[src/rtl/mmcm_ctrl.sv]
// mmcm_ctrl -- reset and input-select sequencer for the clk_wiz_0_clk_wiz MMCM.
//
// Runs on a free-running reference clock that is not produced by the MMCM.
// Holds the MMCM in reset for a fixed pulse, switches clk_in_sel only inside
// that pulse, qualifies `locked`, retries timed-out locks and reports status.
//
// Ports:
//   clk         in   reference clock (not from the MMCM)
//   resetn      in   asynchronous active-low reset
//   sel_req     in   requested input select, taken when switch_req is accepted
//   switch_req  in   one-cycle request to re-lock on sel_req (RUN / FAULT only)
//   locked_in   in   MMCM locked, asynchronous to clk
//   mmcm_reset  out  MMCM reset, active-high
//   clk_in_sel  out  MMCM input select
//   ready       out  lock acquired and filtered
//   busy        out  reset pulse or lock acquisition in progress
//   error       out  retries exhausted, MMCM parked in reset
//   lost_lock   out  sticky: lock dropped while running
//   retry_cnt   out  lock timeouts since the last fresh start
//
// Parameters: RST_HOLD_CYCLES must be >= 4; MAX_RETRIES in 0..15.
module mmcm_ctrl #(
    parameter int RST_HOLD_CYCLES = 16,
    parameter int LOCK_TIMEOUT    = 4096,
    parameter int LOCK_FILTER     = 8,
    parameter int MAX_RETRIES     = 3,
    parameter bit SEL_DEFAULT     = 1'b0
) (
    input  logic       clk,
    input  logic       resetn,
    input  logic       sel_req,
    input  logic       switch_req,
    input  logic       locked_in,
    output logic       mmcm_reset,
    output logic       clk_in_sel,
    output logic       ready,
    output logic       busy,
    output logic       error,
    output logic       lost_lock,
    output logic [3:0] retry_cnt
);
    localparam int HW = $clog2(RST_HOLD_CYCLES) + 1;
    localparam int TW = $clog2(LOCK_TIMEOUT) + 1;
    localparam int FW = $clog2(LOCK_FILTER) + 1;

    localparam logic [HW-1:0] HOLD_LAST = HW'(RST_HOLD_CYCLES - 1);
    localparam logic [TW-1:0] TO_LAST   = TW'(LOCK_TIMEOUT - 1);
    localparam logic [FW-1:0] FLT_LAST  = FW'(LOCK_FILTER - 1);
    localparam logic [3:0]    RETRY_LIM = 4'(MAX_RETRIES);

    typedef enum logic [2:0] {
        S_HOLD,
        S_WAIT_LOCK,
        S_FILTER,
        S_RUN,
        S_FAULT
    } state_t;

    state_t        state;
    logic [HW-1:0] hold_cnt;
    logic [TW-1:0] to_cnt;
    logic [FW-1:0] flt_cnt;
    logic          sel_pending;
    logic          locked_m;
    logic          locked_s;
    logic [TW-1:0] to_next;
    logic [3:0]    retry_next;

    // locked_in is asynchronous to clk: two flops before anything looks at it.
    always_ff @(posedge clk or negedge resetn) begin
        if (!resetn) begin
            locked_m <= 1'b0;
            locked_s <= 1'b0;
        end else begin
            locked_m <= locked_in;
            locked_s <= locked_m;
        end
    end

    // The timeout counter sticks at its terminal value so a locked_s that
    // chatters between WAIT_LOCK and FILTER can never wrap it.
    assign to_next    = (to_cnt >= TO_LAST) ? to_cnt : to_cnt + TW'(1);
    assign retry_next = (retry_cnt == 4'hF) ? retry_cnt : retry_cnt + 4'd1;

    always_ff @(posedge clk or negedge resetn) begin
        if (!resetn) begin
            state       <= S_HOLD;
            hold_cnt    <= '0;
            to_cnt      <= '0;
            flt_cnt     <= '0;
            sel_pending <= SEL_DEFAULT;
            clk_in_sel  <= SEL_DEFAULT;
            mmcm_reset  <= 1'b1;
            ready       <= 1'b0;
            busy        <= 1'b1;
            error       <= 1'b0;
            lost_lock   <= 1'b0;
            retry_cnt   <= 4'd0;
        end else begin
            unique case (state)
                S_HOLD: begin
                    // Select changes one cycle into the pulse, so the MMCM sees
                    // the new input for the rest of the hold before release.
                    if (hold_cnt == '0)
                        clk_in_sel <= sel_pending;
                    if (hold_cnt == HOLD_LAST) begin
                        state      <= S_WAIT_LOCK;
                        mmcm_reset <= 1'b0;
                        to_cnt     <= '0;
                    end else begin
                        hold_cnt <= hold_cnt + HW'(1);
                    end
                end

                S_WAIT_LOCK: begin
                    if (locked_s) begin
                        state   <= S_FILTER;
                        flt_cnt <= FW'(1);
                        to_cnt  <= to_next;
                    end else if (to_cnt >= TO_LAST) begin
                        if (retry_cnt < RETRY_LIM) begin
                            retry_cnt  <= retry_next;
                            state      <= S_HOLD;
                            hold_cnt   <= '0;
                            mmcm_reset <= 1'b1;
                        end else begin
                            state      <= S_FAULT;
                            mmcm_reset <= 1'b1;
                            busy       <= 1'b0;
                            error      <= 1'b1;
                        end
                    end else begin
                        to_cnt <= to_next;
                    end
                end

                S_FILTER: begin
                    // to_cnt is not cleared on the way back to WAIT_LOCK: the
                    // timeout covers the whole acquisition window.
                    to_cnt <= to_next;
                    if (locked_s) begin
                        flt_cnt <= flt_cnt + FW'(1);
                        if (flt_cnt >= FLT_LAST) begin
                            state <= S_RUN;
                            ready <= 1'b1;
                            busy  <= 1'b0;
                        end
                    end else begin
                        state <= S_WAIT_LOCK;
                    end
                end

                S_RUN: begin
                    // Lock loss wins over a same-cycle switch request; the
                    // request is dropped and the old input is re-locked.
                    if (!locked_s) begin
                        lost_lock  <= 1'b1;
                        retry_cnt  <= 4'd0;
                        state      <= S_HOLD;
                        hold_cnt   <= '0;
                        mmcm_reset <= 1'b1;
                        ready      <= 1'b0;
                        busy       <= 1'b1;
                    end else if (switch_req) begin
                        sel_pending <= sel_req;
                        lost_lock   <= 1'b0;
                        retry_cnt   <= 4'd0;
                        state       <= S_HOLD;
                        hold_cnt    <= '0;
                        mmcm_reset  <= 1'b1;
                        ready       <= 1'b0;
                        busy        <= 1'b1;
                    end
                end

                S_FAULT: begin
                    if (switch_req) begin
                        sel_pending <= sel_req;
                        lost_lock   <= 1'b0;
                        retry_cnt   <= 4'd0;
                        state       <= S_HOLD;
                        hold_cnt    <= '0;
                        busy        <= 1'b1;
                        error       <= 1'b0;
                    end
                end

                default: begin
                    state      <= S_HOLD;
                    hold_cnt   <= '0;
                    mmcm_reset <= 1'b1;
                    ready      <= 1'b0;
                    busy       <= 1'b1;
                    error      <= 1'b0;
                end
            endcase
        end
    end
endmodule
[config.mk]
export PLATFORM = ihp-sg13g2
export DESIGN_NAME = mmcm_ctrl
export DESIGN_NICKNAME = d
export VERILOG_FILES = /design/src/rtl/mmcm_ctrl.sv
export SDC_FILE = /design/constraint.sdc
export NUM_CORES = 1
export LEC_CHECK = 0
export CORE_MARGIN = 24
export CORE_UTILIZATION = 45
export CTS_BUF_LIST = sg13g2_buf_4 sg13g2_buf_8 sg13g2_buf_16
export DETAILED_ROUTE_END_ITERATION = 16
export DONT_BUFFER_PORTS = 1
export PLACE_DENSITY = 0.7
export SKIP_CTS_REPAIR_TIMING = 1
export SYNTH_ARGS = -nofsm -noshare
export SYNTH_HDL_FRONTEND = slang
export SYNTH_SLANG_ARGS = --single-unit
export TNS_END_PERCENT = 100
[constraint.sdc]
create_clock -name clk -period 1.2 [get_ports clk]
set_input_delay 0.12 -clock clk [delete_from_list [all_inputs] [get_ports clk]]
set_output_delay 0.12 -clock clk [all_outputs]
set_load 0.02 [all_outputs]
[ihp-sg13g2_excerpts/config.mk]
# Some lines of ihp-sg13g2/config.mk
# The design's config.mk overrides what is set with ?=.
export DONT_USE_CELLS += \
sg13g2_lgcp_1 \
sg13g2_sighold \
sg13g2_slgcp_1 \
sg13g2_dfrbp_2
export IO_PLACER_V ?= Metal2
export IO_PLACER_H ?= Metal3
export CORE_MARGIN ?= 17.5
export PLACE_DENSITY ?= 0.65
export MIN_ROUTING_LAYER    ?= Metal2
export MAX_ROUTING_LAYER    ?= Metal5
[ihp-sg13g2_excerpts/tech.lef]
# Some lines of ihp-sg13g2/lef/sg13g2_tech.lef
LAYER Metal1
  TYPE ROUTING ;
  DIRECTION HORIZONTAL ;
  PITCH 0.42 ;
  WIDTH 0.16 ;
END Metal1
LAYER Metal2
  TYPE ROUTING ;
  DIRECTION VERTICAL ;
  PITCH 0.48 ;
  WIDTH 0.20 ;
END Metal2
LAYER Metal3
  TYPE ROUTING ;
  DIRECTION HORIZONTAL ;
  PITCH 0.42 ;
  WIDTH 0.20 ;
END Metal3
LAYER Metal4
  TYPE ROUTING ;
  DIRECTION VERTICAL ;
  PITCH 0.48 ;
  WIDTH 0.20 ;
END Metal4
LAYER Metal5
  TYPE ROUTING ;
  DIRECTION HORIZONTAL ;
  PITCH 0.42 ;
  WIDTH 0.20 ;
END Metal5
# Some lines of ihp-sg13g2/lef/sg13g2_stdcell.lef
SITE CoreSite
  CLASS CORE ;
  SIZE 0.48 BY 3.78 ;
END CoreSite
[ihp-sg13g2_excerpts/setRC.tcl]
# Some lines of ihp-sg13g2/setRC.tcl
# kohm/um and pF/um, for estimates until the routed wires are extracted.
set_layer_rc -layer Metal2 -resistance 2.53519E-03 -capacitance 1.69121E-04
set_layer_rc -layer Metal3 -resistance 1.54329E-03 -capacitance 1.82832E-04
set_layer_rc -layer Metal4 -resistance 6.31424E-04 -capacitance 1.66454E-04
set_layer_rc -layer Metal5 -resistance 6.84051E-04 -capacitance 8.57431E-05
set_wire_rc -signal -resistance 2.07259E-03 -capacitance 1.73072E-04
set_wire_rc -clock -resistance 2.48603E-03 -capacitance 1.44812E-04
[ihp-sg13g2_excerpts/cells.lib]
/* An excerpt, not the whole library; the values are those that the flow read. It holds, for a
   selection of cell families, the type with the most instances after synthesis (run 1). Some cells
   of the worst setup path after synthesis (run 1) are included. Some of that path's arcs have their
   delay table, in full. Where several tables fit an arc's edges, the slowest sets its delay; tables
   that set no delay on this path are left out. Other cells, attributes and tables are omitted. */
/* ihp-sg13g2/lib/sg13g2_stdcell_typ_1p20V_25C.lib */
library (sg13g2_stdcell_typ_1p20V_25C) {
  delay_model : table_lookup;
  capacitive_load_unit (1,pf);
  leakage_power_unit : "1pW";
  time_unit : "1ns";
  voltage_unit : "1V";
  input_threshold_pct_fall : 50;
  input_threshold_pct_rise : 50;
  nom_temperature : 25;
  nom_voltage : 1.2;
  output_threshold_pct_fall : 50;
  output_threshold_pct_rise : 50;
  slew_lower_threshold_pct_fall : 20;
  slew_lower_threshold_pct_rise : 20;
  slew_upper_threshold_pct_fall : 80;
  slew_upper_threshold_pct_rise : 80;
  operating_conditions (sg13g2_stdcell_typ_1p20V_25C) {
    process : 1;
    temperature : 25;
    voltage : 1.2;
  }
  lu_table_template (TIMING_DELAY_7x7ds1) {
    variable_1 : input_net_transition;
    variable_2 : total_output_net_capacitance;
  }
  cell (sg13g2_a21oi_1) {
    area : 9.072;
    cell_leakage_power : 114.477;
    pin (Y) {
      direction : "output";
      function : "!((A1*A2)+B1)";
      max_capacitance : 0.3;
    }
    pin (A1) {
      direction : "input";
      capacitance : 0.00301392;
      rise_capacitance : 0.00298592;
      fall_capacitance : 0.00304192;
    }
    pin (A2) {
      direction : "input";
      capacitance : 0.00304949;
      rise_capacitance : 0.00309582;
      fall_capacitance : 0.00300316;
    }
    pin (B1) {
      direction : "input";
      capacitance : 0.00287829;
      rise_capacitance : 0.0029488;
      fall_capacitance : 0.00280779;
    }
  }
  cell (sg13g2_buf_8) {
    area : 23.5872;
    pin (X) {
      direction : "output";
      function : "A";
      max_capacitance : 2.4;
      timing () {
        related_pin : "A";
        timing_sense : positive_unate;
        timing_type : combinational;
        cell_rise (TIMING_DELAY_7x7ds1) {
          index_1 ("0.0186, 0.0966, 0.174, 0.3294, 0.6408, 1.263, 2.5074");
          index_2 ("0.001, 0.1872, 0.312, 0.5184, 0.864, 1.44, 2.4");
          values ( \
            "0.0558704, 0.128711, 0.172578, 0.244419, 0.365035, 0.565099, 0.898737", \
            "0.0936785, 0.167695, 0.211413, 0.283443, 0.403843, 0.604508, 0.938082", \
            "0.118276, 0.194256, 0.23788, 0.309986, 0.430223, 0.630608, 0.964049", \
            "0.153844, 0.234287, 0.277558, 0.348997, 0.468887, 0.668695, 1.00243", \
            "0.202884, 0.292883, 0.335451, 0.406911, 0.526009, 0.725633, 1.05896", \
            "0.269509, 0.377137, 0.419155, 0.489546, 0.608051, 0.806617, 1.13888", \
            "0.359444, 0.487487, 0.536873, 0.606497, 0.725066, 0.923544, 1.25452" \
          );
        }
      }
    }
    pin (A) {
      direction : "input";
      capacitance : 0.00856578;
      rise_capacitance : 0.00870885;
      fall_capacitance : 0.00842272;
    }
  }
  cell (sg13g2_dfrbpq_1) {
    area : 48.9888;
    cell_leakage_power : 510.516;
    pin (Q) {
      direction : "output";
      function : "IQ";
      max_capacitance : 0.3;
    }
    pin (CLK) {
      direction : "input";
      capacitance : 0.00276968;
      rise_capacitance : 0.00296935;
      fall_capacitance : 0.00253673;
    }
    pin (D) {
      direction : "input";
      capacitance : 0.00141962;
      rise_capacitance : 0.00140953;
      fall_capacitance : 0.00142972;
    }
    pin (RESET_B) {
      direction : "input";
      capacitance : 0.00508666;
      rise_capacitance : 0.00509659;
      fall_capacitance : 0.00507838;
    }
    ff (IQ,IQN) {
      clear : "RESET_B'";
      clocked_on : "CLK";
      next_state : "D";
    }
  }
  cell (sg13g2_nor2_1) {
    area : 7.2576;
    cell_leakage_power : 82.9235;
    pin (Y) {
      direction : "output";
      function : "!(A+B)";
      max_capacitance : 0.3;
    }
    pin (A) {
      direction : "input";
      capacitance : 0.00304068;
      rise_capacitance : 0.00301218;
      fall_capacitance : 0.00306918;
    }
    pin (B) {
      direction : "input";
      capacitance : 0.00291906;
      rise_capacitance : 0.00299277;
      fall_capacitance : 0.00284534;
    }
  }
  cell (sg13g2_o21ai_1) {
    area : 9.072;
    cell_leakage_power : 126.64;
    pin (Y) {
      direction : "output";
      function : "!((A1+A2)*B1)";
      max_capacitance : 0.3;
      timing () {
        related_pin : "B1";
        timing_sense : negative_unate;
        timing_type : combinational;
        when : "(!A1 * A2)";
        cell_rise (TIMING_DELAY_7x7ds1) {
          index_1 ("0.0186, 0.0966, 0.174, 0.3294, 0.6408, 1.263, 2.5074");
          index_2 ("0.001, 0.0234, 0.039, 0.0648, 0.108, 0.18, 0.3");
          values ( \
            "0.0262113, 0.103863, 0.156151, 0.242507, 0.386914, 0.627693, 1.0289", \
            "0.049992, 0.147256, 0.200681, 0.287231, 0.43188, 0.672791, 1.0747", \
            "0.0625123, 0.18345, 0.241251, 0.329751, 0.474512, 0.715363, 1.11694", \
            "0.0802571, 0.241576, 0.311932, 0.411152, 0.56194, 0.803997, 1.20556", \
            "0.103777, 0.328262, 0.421662, 0.547293, 0.722422, 0.979961, 1.38616", \
            "0.13537, 0.446501, 0.576663, 0.744918, 0.972709, 1.28196, 1.72688", \
            "0.176977, 0.604649, 0.788552, 1.02673, 1.33513, 1.7471, 2.29607" \
          );
        }
      }
    }
    pin (A1) {
      direction : "input";
      capacitance : 0.00337155;
      rise_capacitance : 0.00346418;
      fall_capacitance : 0.00327892;
    }
    pin (A2) {
      direction : "input";
      capacitance : 0.0033406;
      rise_capacitance : 0.00352754;
      fall_capacitance : 0.00315366;
    }
    pin (B1) {
      direction : "input";
      capacitance : 0.00320963;
      rise_capacitance : 0.00329962;
      fall_capacitance : 0.00311964;
    }
  }
}
After elaboration in Yosys (flattened, before gate mapping)
Cells that the tools add are included.
{ "totals": {"in_bits": 5, "out_inout_bits": 10, "wordCells": 128, "ff_bits": 38} }
{ "classes": {"eq_ne": 22, "add_sub_neg": 4, "reduce_logical": 20, "order_cmp": 3, "n_mux": 60, "bitwise": 5} }
{ "op_table": {"columns": ["cell", "count"], "rows": [
  ["2-to-1 mux 13 bit", 4],
  ["case mux 13 bit (3 select lines)", 1],
  ["2-to-1 mux 4 bit", 8],
  ["2-to-1 mux 5 bit", 6],
  ["case mux 5 bit (5 select lines)", 1],
  ["2-to-1 mux 3 bit", 8],
  ["!= test 2 bit (second input constant)", 12],
  ["2-to-1 mux 1 bit", 23],
  ["AND reduction 5 bit", 4],
  ["case mux 3 bit (5 select lines)", 1],
  ["adder 13 x 1 -> 13 bit (second input constant)", 1],
  [">= comparator 13 x 12 -> 1 bit (second input constant)", 1],
  ["!= test 3 bit (second input constant)", 4],
  ["case mux 4 bit (3 select lines)", 1],
  ["AND reduction 3 bit", 3],
  ["adder 4 x 1 -> 4 bit (second input constant)", 2],
  ["case mux 4 bit (2 select lines)", 1],
  ["== test 3 x 2 -> 1 bit (second input constant)", 2],
  ["case mux 1 bit (3 select lines)", 2],
  ["AND reduction 6 bit", 1],
  ["nonzero test 3 bit", 2],
  ["OR reduction 3 bit", 2],
  ["adder 5 x 1 -> 5 bit (second input constant)", 1],
  ["== test 5 x 4 -> 1 bit (second input constant)", 1],
  ["15 further kinds", 22]
]} }

Depth between registers and ports, before layout
Gate-level depths: netlist (run 1).
{ "depth": {"word_depth": 6, "ltp_mapped": 8, "ltp_nobuf": 5} }

Worst setup path after synthesis (run 1)
Ideal clock, no wire load.
{ "synth_timing": {"path_kind": "reg2reg", "startpoint": "register to_cnt[0]", "endpoint": "register to_cnt[5]", "path_slack_ps": 87, "arrival_ps": 985, "required_time_ps": 1072, "stages_incl_launch_ff": 7, "period_less_slack_ps": 1113, "setup_ps": 128, "path_cell_list": "dfrbpq_1 -> nand3_1 -> or4_1 -> a21oi_2 -> buf_8 -> o21ai_1 -> o21ai_1"} }
{ "synth_via": {"elab_chain_len": 5, "elab_cells_between_ends": 8} }
{ "synth_rtl": {"columns": ["item", "line_no", "source"], "rows": [
  ["start: declaration", "61", "logic [TW-1:0] to_cnt;"],
  ["start signal: assignment", "119", "to_cnt <= to_next;"],
  ["start signal: assignment", "133", "to_cnt <= to_next;"],
  ["start signal: assignment", "140", "to_cnt <= to_next;"],
  ["adder 13 x 1 -> 13 bit or >= comparator 13 x 12 -> 1 bit (tied branches)", "82, 120", null],
  ["2-to-1 mux 13 bit", "82", "assign to_next = (to_cnt >= TO_LAST) ? to_cnt : to_cnt + TW'(1);"],
  ["2-to-1 mux 13 bit", "120", "end else if (to_cnt >= TO_LAST) begin"],
  ["2-to-1 mux 13 bit", "116", "if (locked_s) begin"],
  ["case mux 13 bit (3 select lines)", "100", "unique case (state)"]
]} }
Several ways; a longest one is shown, not always the timed one. The select of a mux whose other input is x is not followed.
A chain may end at the register's enable or synchronous reset.

Worst setup path after layout (run 1)
{ "layout_timing": {"startpoint": "register to_cnt[8]", "endpoint": "register to_cnt[10]"} }
Same word-level chain as after synthesis.

Use of the excerpt's cells after synthesis (run 1)
{ "synth_cells_by_type": {"columns": ["lib_cell", "count", "area_um2"], "rows": [
  ["dfrbpq_1", 38, 1861.6],
  ["o21ai_1", 33, 299.4],
  ["nor2_1", 25, 181.4],
  ["a21oi_1", 21, 190.5],
  ["buf_8", 1, 23.6],
  ["types not in the excerpt (25)", 136, 1322.4],
  ["total", 254, 3878.9]
]} }

Cell delays on the worst setup path before layout (run 1)
Ideal clock, no wire load.
{ "synth_launch": {"path_kind": "reg2reg", "launch_clock_arrival_ns": 0.0000} }
{ "synth_path_arcs": {"columns": ["lib_cell", "pins", "edge_in_out", "input_transition_ns", "output_load_pF", "cell_delay_ns"], "rows": [
  ["dfrbpq_1", "CLK->Q", "rise->rise", 0.0000, 0.0200, 0.2025],
  ["nand3_1", "A->Y", "rise->fall", 0.0899, 0.0222, 0.2059],
  ["or4_1", "B->X", "fall->fall", 0.2043, 0.0116, 0.2755],
  ["a21oi_2", "A1->Y", "fall->rise", 0.0707, 0.0147, 0.1012],
  ["buf_8", "A->X", "rise->rise", 0.0908, 0.0340, 0.1040],
  ["o21ai_1", "A1->Y", "rise->fall", 0.0334, 0.0031, 0.0606],
  ["o21ai_1", "B1->Y", "fall->rise", 0.0426, 0.0014, 0.0351]
]} }
{ "synth_path_end": {"arrival_ns": 0.9847, "required_time_ns": 1.0719, "path_slack_ns": 0.0872} }

==> results of run 1 <==
==> logic make-up after synthesis <==
group                     Yosys count  share of synthesized area [%]
AOI/OAI and AO/OA                  72                           18.4
xor gates and xnor gates            2                          0.748
buffers and inverters              26                           4.72
DFF                                38                           48.0
muxes                               3                           1.40
and+or+nand+nor                   113                           26.7
==> area by class of cell <==
type,instances,area [um^2],area share [%]
Timing Repair Buffer,55,472,10.6
Clock buffer,9,131,2.93
Inverter,16,87.1,1.96
Sequential cell,38,1870,41.9
Multi-Input combinational cell,190,1890,42.4
Clock inverter,2,10.9,0.244
==> metal layers <==
| metal | wire length, um | share of wire (%) |
|---|---|---|
| Metal5 | 0 | 0 |
| Metal2 | 3580 | 51 |
| Metal3 | 3170 | 45 |
| Metal4 | 272 | 3.9 |
==> metrics by stage <==
stage | instance area, um^2 | util [%] | hold WS (ps)
2_1_floorplan | 3880 | - | 152
3_3_place_gp | 4120 | 51.1 | 152
3_5_place_dp | 4120 | 51.1 | 152
4_1_cts | 4260 | 52.9 | -85.3
5_1_grt | 4450 | 55.3 | 0.534
6_report | 4450 | 55.3 | 24.3
==> registers in the layout, summed over array words and instances (netlist names) <==
signal       flops
state            3
busy             1
error            1
locked_s         1
locked_m         1
mmcm_reset       1
sel_pending      1
to_cnt          13
lost_lock        1
flt_cnt          4
hold_cnt         5
retry_cnt        4
ready            1
clk_in_sel       1
==> how the worst min path moves through the flow <==
stage | startpoint | endpoint | slack, ps | depth (start not counted)
global route | sel_req | sel_pending$_DFFE_PN0P_ | 0.5 | 1
finish | sel_req | sel_pending$_DFFE_PN0P_ | 20 | 1
global placement | locked_in | locked_m$_DFF_PN0_ | 150 | 0
floorplan | locked_in | locked_m$_DFF_PN0_ | 150 | 0
detailed placement | locked_in | locked_m$_DFF_PN0_ | 150 | 0
CTS | locked_in | locked_m$_DFF_PN0_ | -90 | 0
==> cell usage in the layout (no fill, tap or decap), types with 2 or more instances in the layout <==
master	n
sg13g2_a22oi_1	8
sg13g2_nor4_2	3
sg13g2_buf_2	4
sg13g2_o21ai_1	33
sg13g2_nand4_1	7
sg13g2_a21o_1	4
sg13g2_nor4_1	6
sg13g2_buf_4	12
sg13g2_mux2_1	3
sg13g2_nand2_1	19
sg13g2_dfrbpq_1	35
sg13g2_nor2b_1	7
sg13g2_nand2b_2	2
sg13g2_a21oi_2	4
sg13g2_nor3_2	2
sg13g2_nand3_1	11
sg13g2_a221oi_1	5
sg13g2_nor2_1	24
sg13g2_inv_1	18
sg13g2_or2_1	3
sg13g2_nand2b_1	10
sg13g2_dfrbpq_2	3
sg13g2_or4_1	3
sg13g2_a21oi_1	18
sg13g2_dlygate4sd3_1	3
sg13g2_and2_1	5
sg13g2_and3_1	2
sg13g2_buf_1	44
sg13g2_nor3_1	4
==> report_power, final <==
| part | switching [uW] | internal, uW |
|---|---|---|
| logic | 856 | 641 |
| clock network | 280 | 279 |
| registers | 160 | 2120 |
| total | 1300 | 3040 |
==> critical path: stages, from the launching register on <==
cell	delay (ps)
sg13g2_dfrbpq_2	200
sg13g2_nand4_1	120
sg13g2_buf_4	110
sg13g2_or4_1	180
sg13g2_a21oi_2	160
sg13g2_buf_1	120
sg13g2_o21ai_1	70
sg13g2_o21ai_1	50
==> impl_metrics.yaml, run 1 <==
power:
  post-layout-total-power_uw: 4340
  power.static_leakage_uw: 0.242
  worst_ir_drop_vdd_mv: 7.82
  cellPowerDensity_mw_per_mm2: 973
global_routing:
  globalRouteOverflowTotal: 0
  antenna_found_initial: 0
  grt_pass1_wl_um: 11200
  grtUsagemetal2_pct: 11.5
  grt_most_used_layer: "Metal2"
  global_route.usage.metal3_pct: 8.31
  grt_start_max_net_pins: 39
  use_metal4_pct: 0
  globalRouteTotalUtil_pct: 4.88
  grt_pass1_vias: 1926
logic_synthesis:
  synth.largest_area_cell: "sg13g2_dfrbpq_1"
  commonest_cells_in_the_synthesized_netlist: "38 x sg13g2_dfrbpq_1, 33 x sg13g2_o21ai_1, 25 x sg13g2_nor2_1, 21 x sg13g2_a21oi_1, 20 x sg13g2_nand2_1"
  count_of_unique_library_cells_instantiated_by_yosys: 30
  synth_warnings: 1
  postSynthNetCount: 259
  synth_top_area_share_pct: 48.0
  synthTopCellsByArea: "sg13g2_dfrbpq_1 48%, sg13g2_o21ai_1 7.7%, sg13g2_a21oi_1 4.9%"
  synth.yosys.seq_area_share_pct: 48.0
  synth.ff_latch_count: 38
  post-synth-top-count-cell: "sg13g2_dfrbpq_1"
  synth-main-ff-cell: "sg13g2_dfrbpq_1"
  syn_area_mm2: 0.00388
  syn-instance-count: 254
  postSynthAreaPerCell_um2: 15.3
timing:
  report.final.setup_viol: 0
  worstMarginPinSlew_ps: 706
  final-hold-violation-count: 0
  finalCritPeriodShare_pct: 95.2
  finalCriticalPeriod_ps: 1140
  skew_ps: 7.85
  setup_repair_after_global_routing_missed_its_margin: "yes"
  timing.final.ws_setup_ps: 57.9
  drv_fanout: 2
  fin_tns_setup_ps: 0
  slew_violations: 0
  timing.fmax_mhz: 876
  worst_slew_margin_relative_to_its_limit_pct: 71.8
setup_path:
  setup.worst_path.start: "to_cnt[8]$_DFFE_PN0P_"
  worst-endpoint-required_ps: 1290
  cp_endpoint_kind: "flop"
  reg2regPathDepth: 7
  worst_setup_path_start_kind: "flop"
  timing.setup.critical_path_class: "flop to flop"
  cp_max_fo: 7
  r2r-end: "to_cnt[10]$_DFFE_PN0P_"
  timing.reg2reg.setup_slack_ps: 60
  worst-endpoint-arrival_ps: 1230
  endpoint: "to_cnt[10]$_DFFE_PN0P_"
  regToRegStartpoint: "to_cnt[8]$_DFFE_PN0P_"
placement:
  placed_cells: 290
  pre_cts_ws_ps: -29.5
  port_buffers: 0
  place_congestion: 0.472
  dp_hpwl_um: 5060
status:
  violations: "fanout limit"
  run_status: "complete, but fails checks"
floorplan:
  die_x_um: 141
  chipHeight_um: 141
  rows: 23
  taps: 0
  floorplan.core_area_mm2: 0.00805
  dieArea_mm2: 0.0198
  initial_core_util_pct: 48.2
  i_o_pin_cnt: 15
cells_and_area:
  stdcell_count: 310
  num-fill-cells: 467
  n_antenna_cell: 0
  flow.area_growth_from_synthesis_pct: 14.8
  layout-drive-gt1-share_pct: 11.3
  layout_net_count: 315
route:
  first_iter_violations: 158
  drc: 0
  vias_per_cell: 6.46
  avgRoutedWirePerCell_um: 22.7
  via_count: 2002
  route.final.wire_length_um: 7030
  drt_pre_antenna_iters: 4
  antenna_violating_nets_post_route: 0
cts:
  clock_sinks: 38
  cts_max_level: 3
  cts_tree: "built"
  cts_root_buffer: "sg13g2_buf_4"
  cts.clk_slew.worst_paths_ps: 40
  worst_skew_pair.late_latency_ps: 230
  cts-buffers-inserted: 9
  clock_path_buffers: 2
flow_run:
  drv_cap: 0
min_path:
  hold_path_class: "input pin to flop"
(Power assumes the default switching activity.)
==> inputs of run 2 (changes only) <==
Settings changed: ABC_CLOCK_PERIOD_IN_PS from default to 1200, GPL_TIMING_DRIVEN from default to 0, RECOVER_POWER from default to 50.
==> impl_metrics.yaml, run 2 (synthesis results as in run 1) <==
timing:
  setup_repair_after_global_routing_missed_its_margin: "yes"
  drv_fanout: 1
  finalCritPeriodShare_pct: 104
  timing.final.ws_setup_ps: -50.4
  timing.fmax_mhz: 800
  hold_ws_ps: -6.39
  final-hold-violation-count: 12
  skew_ps: 8.22
  report.final.setup_viol: 9
  worstMarginPinSlew_ps: 295
  slew_violations: 0
  worst_slew_margin_relative_to_its_limit_pct: 88.2
  finalCriticalPeriod_ps: 1250
floorplan:
  rows: 23
  taps: 0
  chipHeight_um: 141
  i_o_pin_cnt: 15
  die_x_um: 141
  dieArea_mm2: 0.0198
  initial_core_util_pct: 48.2
  floorplan.core_area_mm2: 0.00805
setup_path:
  timing.setup.critical_path_class: "flop to flop"
  cp_max_fo: 4
  regToRegStartpoint: "to_cnt[0]$_DFFE_PN0P_"
  r2r-end: "busy$_DFFE_PN1P_"
  worst-endpoint-required_ps: 1310
  worst-endpoint-arrival_ps: 1360
  endpoint: "busy$_DFFE_PN1P_"
  reg2regPathDepth: 8
  cp_endpoint_kind: "flop"
  worst_setup_path_start_kind: "flop"
  timing.reg2reg.setup_slack_ps: -50
  setup.worst_path.start: "to_cnt[0]$_DFFE_PN0P_"
route:
  routedLengthmetal2_um: 3970
  antenna_violating_nets_post_route: 0
  drc: 0
  drt_pre_antenna_iters: 4
  via_count: 2035
  avgRoutedWirePerCell_um: 24.9
  first_iter_violations: 205
  metal3_length_um: 3380
  topRoutingLayerUsed: "Metal4"
  metal4WireLength_um: 262
  route.final.wire_length_um: 7620
  vias_per_cell: 6.65
placement:
  place_congestion: 0.472
  port_buffers: 0
  detailed_place.area_mm2: 0.00394
  dp_hpwl_um: 5000
cts:
  cts_tree: "built"
  clock_sinks: 38
  clock_path_buffers: 2
  cts_max_level: 3
  cts.clk_slew.worst_paths_ps: 40
  worst_skew_pair.late_latency_ps: 230
  cts_root_buffer: "sg13g2_buf_4"
  cts-buffers-inserted: 9
cells_and_area:
  layout_commonest_cell: "sg13g2_o21ai_1"
  layout.cell_area.non_filler_mm2: 0.00455
  registers.top_by_ff_count: "to_cnt"
  n_antenna_cell: 0
  layout_net_count: 311
  flow.area_growth_from_synthesis_pct: 17.2
  layout-drive-gt1-share_pct: 17.0
  final_cell_mix: "33 x sg13g2_o21ai_1, 31 x sg13g2_buf_1, 28 x sg13g2_dfrbpq_1"
  largest_regs: "to_cnt: 13 flops, hold_cnt: 5 flops"
  largest_reg_flops: 13
flow_run:
  drv_cap: 0
power:
  cellPowerDensity_mw_per_mm2: 1000
  worst_ir_drop_vdd_mv: 8.61
  post-layout-total-power_uw: 4570
  power.static_leakage_uw: 0.241
global_routing:
  grt_pass1_wl_um: 11000
  antenna_found_initial: 0
  globalRouteOverflowTotal: 0
  grt_pass1_vias: 1829
  grt_start_max_net_pins: 39
  globalRouteTotalUtil_pct: 4.86
min_path:
  hold_path_class: "input pin to asynchronous set/reset pin"
status:
  violations: "hold timing, fanout limit, setup timing"
  run_status: "complete, but fails checks"
-- run 2: area by class of cell --
cell class,instances,area (um^2)
multi-input cells,190,1900
plain buffers,9,87.1
fillers,450,3510
inverters,16,98.0
clock inverters,2,10.9
clock buffers,9,131
repair buffers,42,443
flip-flops and latches,38,1880
-- run 2: report_power, final --
part / total, uW / internal [uW] / switching [uW]
combinational: 1710 / 806 / 906
clock: 556 / 279 / 277
sequential: 2300 / 2120 / 174
-- run 2: worst min path at each step --
stage	startpoint	endpoint	slack, ps	cells past startpoint
after detailed placement	locked_in	locked_m$_DFF_PN0_	150	0
after global routing	resetn	flt_cnt[0]$_DFFE_PN0P_	-7	0
after CTS	locked_in	locked_m$_DFF_PN0_	-90	0
after floorplan	locked_in	locked_m$_DFF_PN0_	150	0
after global placement	locked_in	locked_m$_DFF_PN0_	150	0
final	resetn	flt_cnt[1]$_DFFE_PN0P_	-6	0
-- run 2: worst max-delay path, cell delays in order, from the launching register on --
cell	delay [ps]
sg13g2_dfrbpq_2	200
sg13g2_nand3_1	170
sg13g2_buf_1	120
sg13g2_buf_1	80
sg13g2_nor3_2	130
sg13g2_a221oi_1	150
sg13g2_buf_1	110
sg13g2_a221oi_1	110
sg13g2_o21ai_1	80
-- run 2: through the flow --
step	util, %	hold slack (ps)	std cells	setup WS (ps)	TNS [ps]
after CTS	50.7	-86.9	274	-331	-4580
after detailed placement	49.0	153	263	-313	-4110
after global placement	48.2	152	254	-136	-1210
after floorplan	-	152	254	87.2	0
final	56.5	-6.39	306	-50.4	-207
after global routing	56.5	-6.90	306	-121	-1580
-- run 2: per-layer routing --
metal | track usage (%) | vias to the layer above
Metal4 | 0 | 0
Metal3 | 8.16 | 68
Metal1 | - | 1042
Metal2 | 11.6 | 925
Metal5 | 0 | -
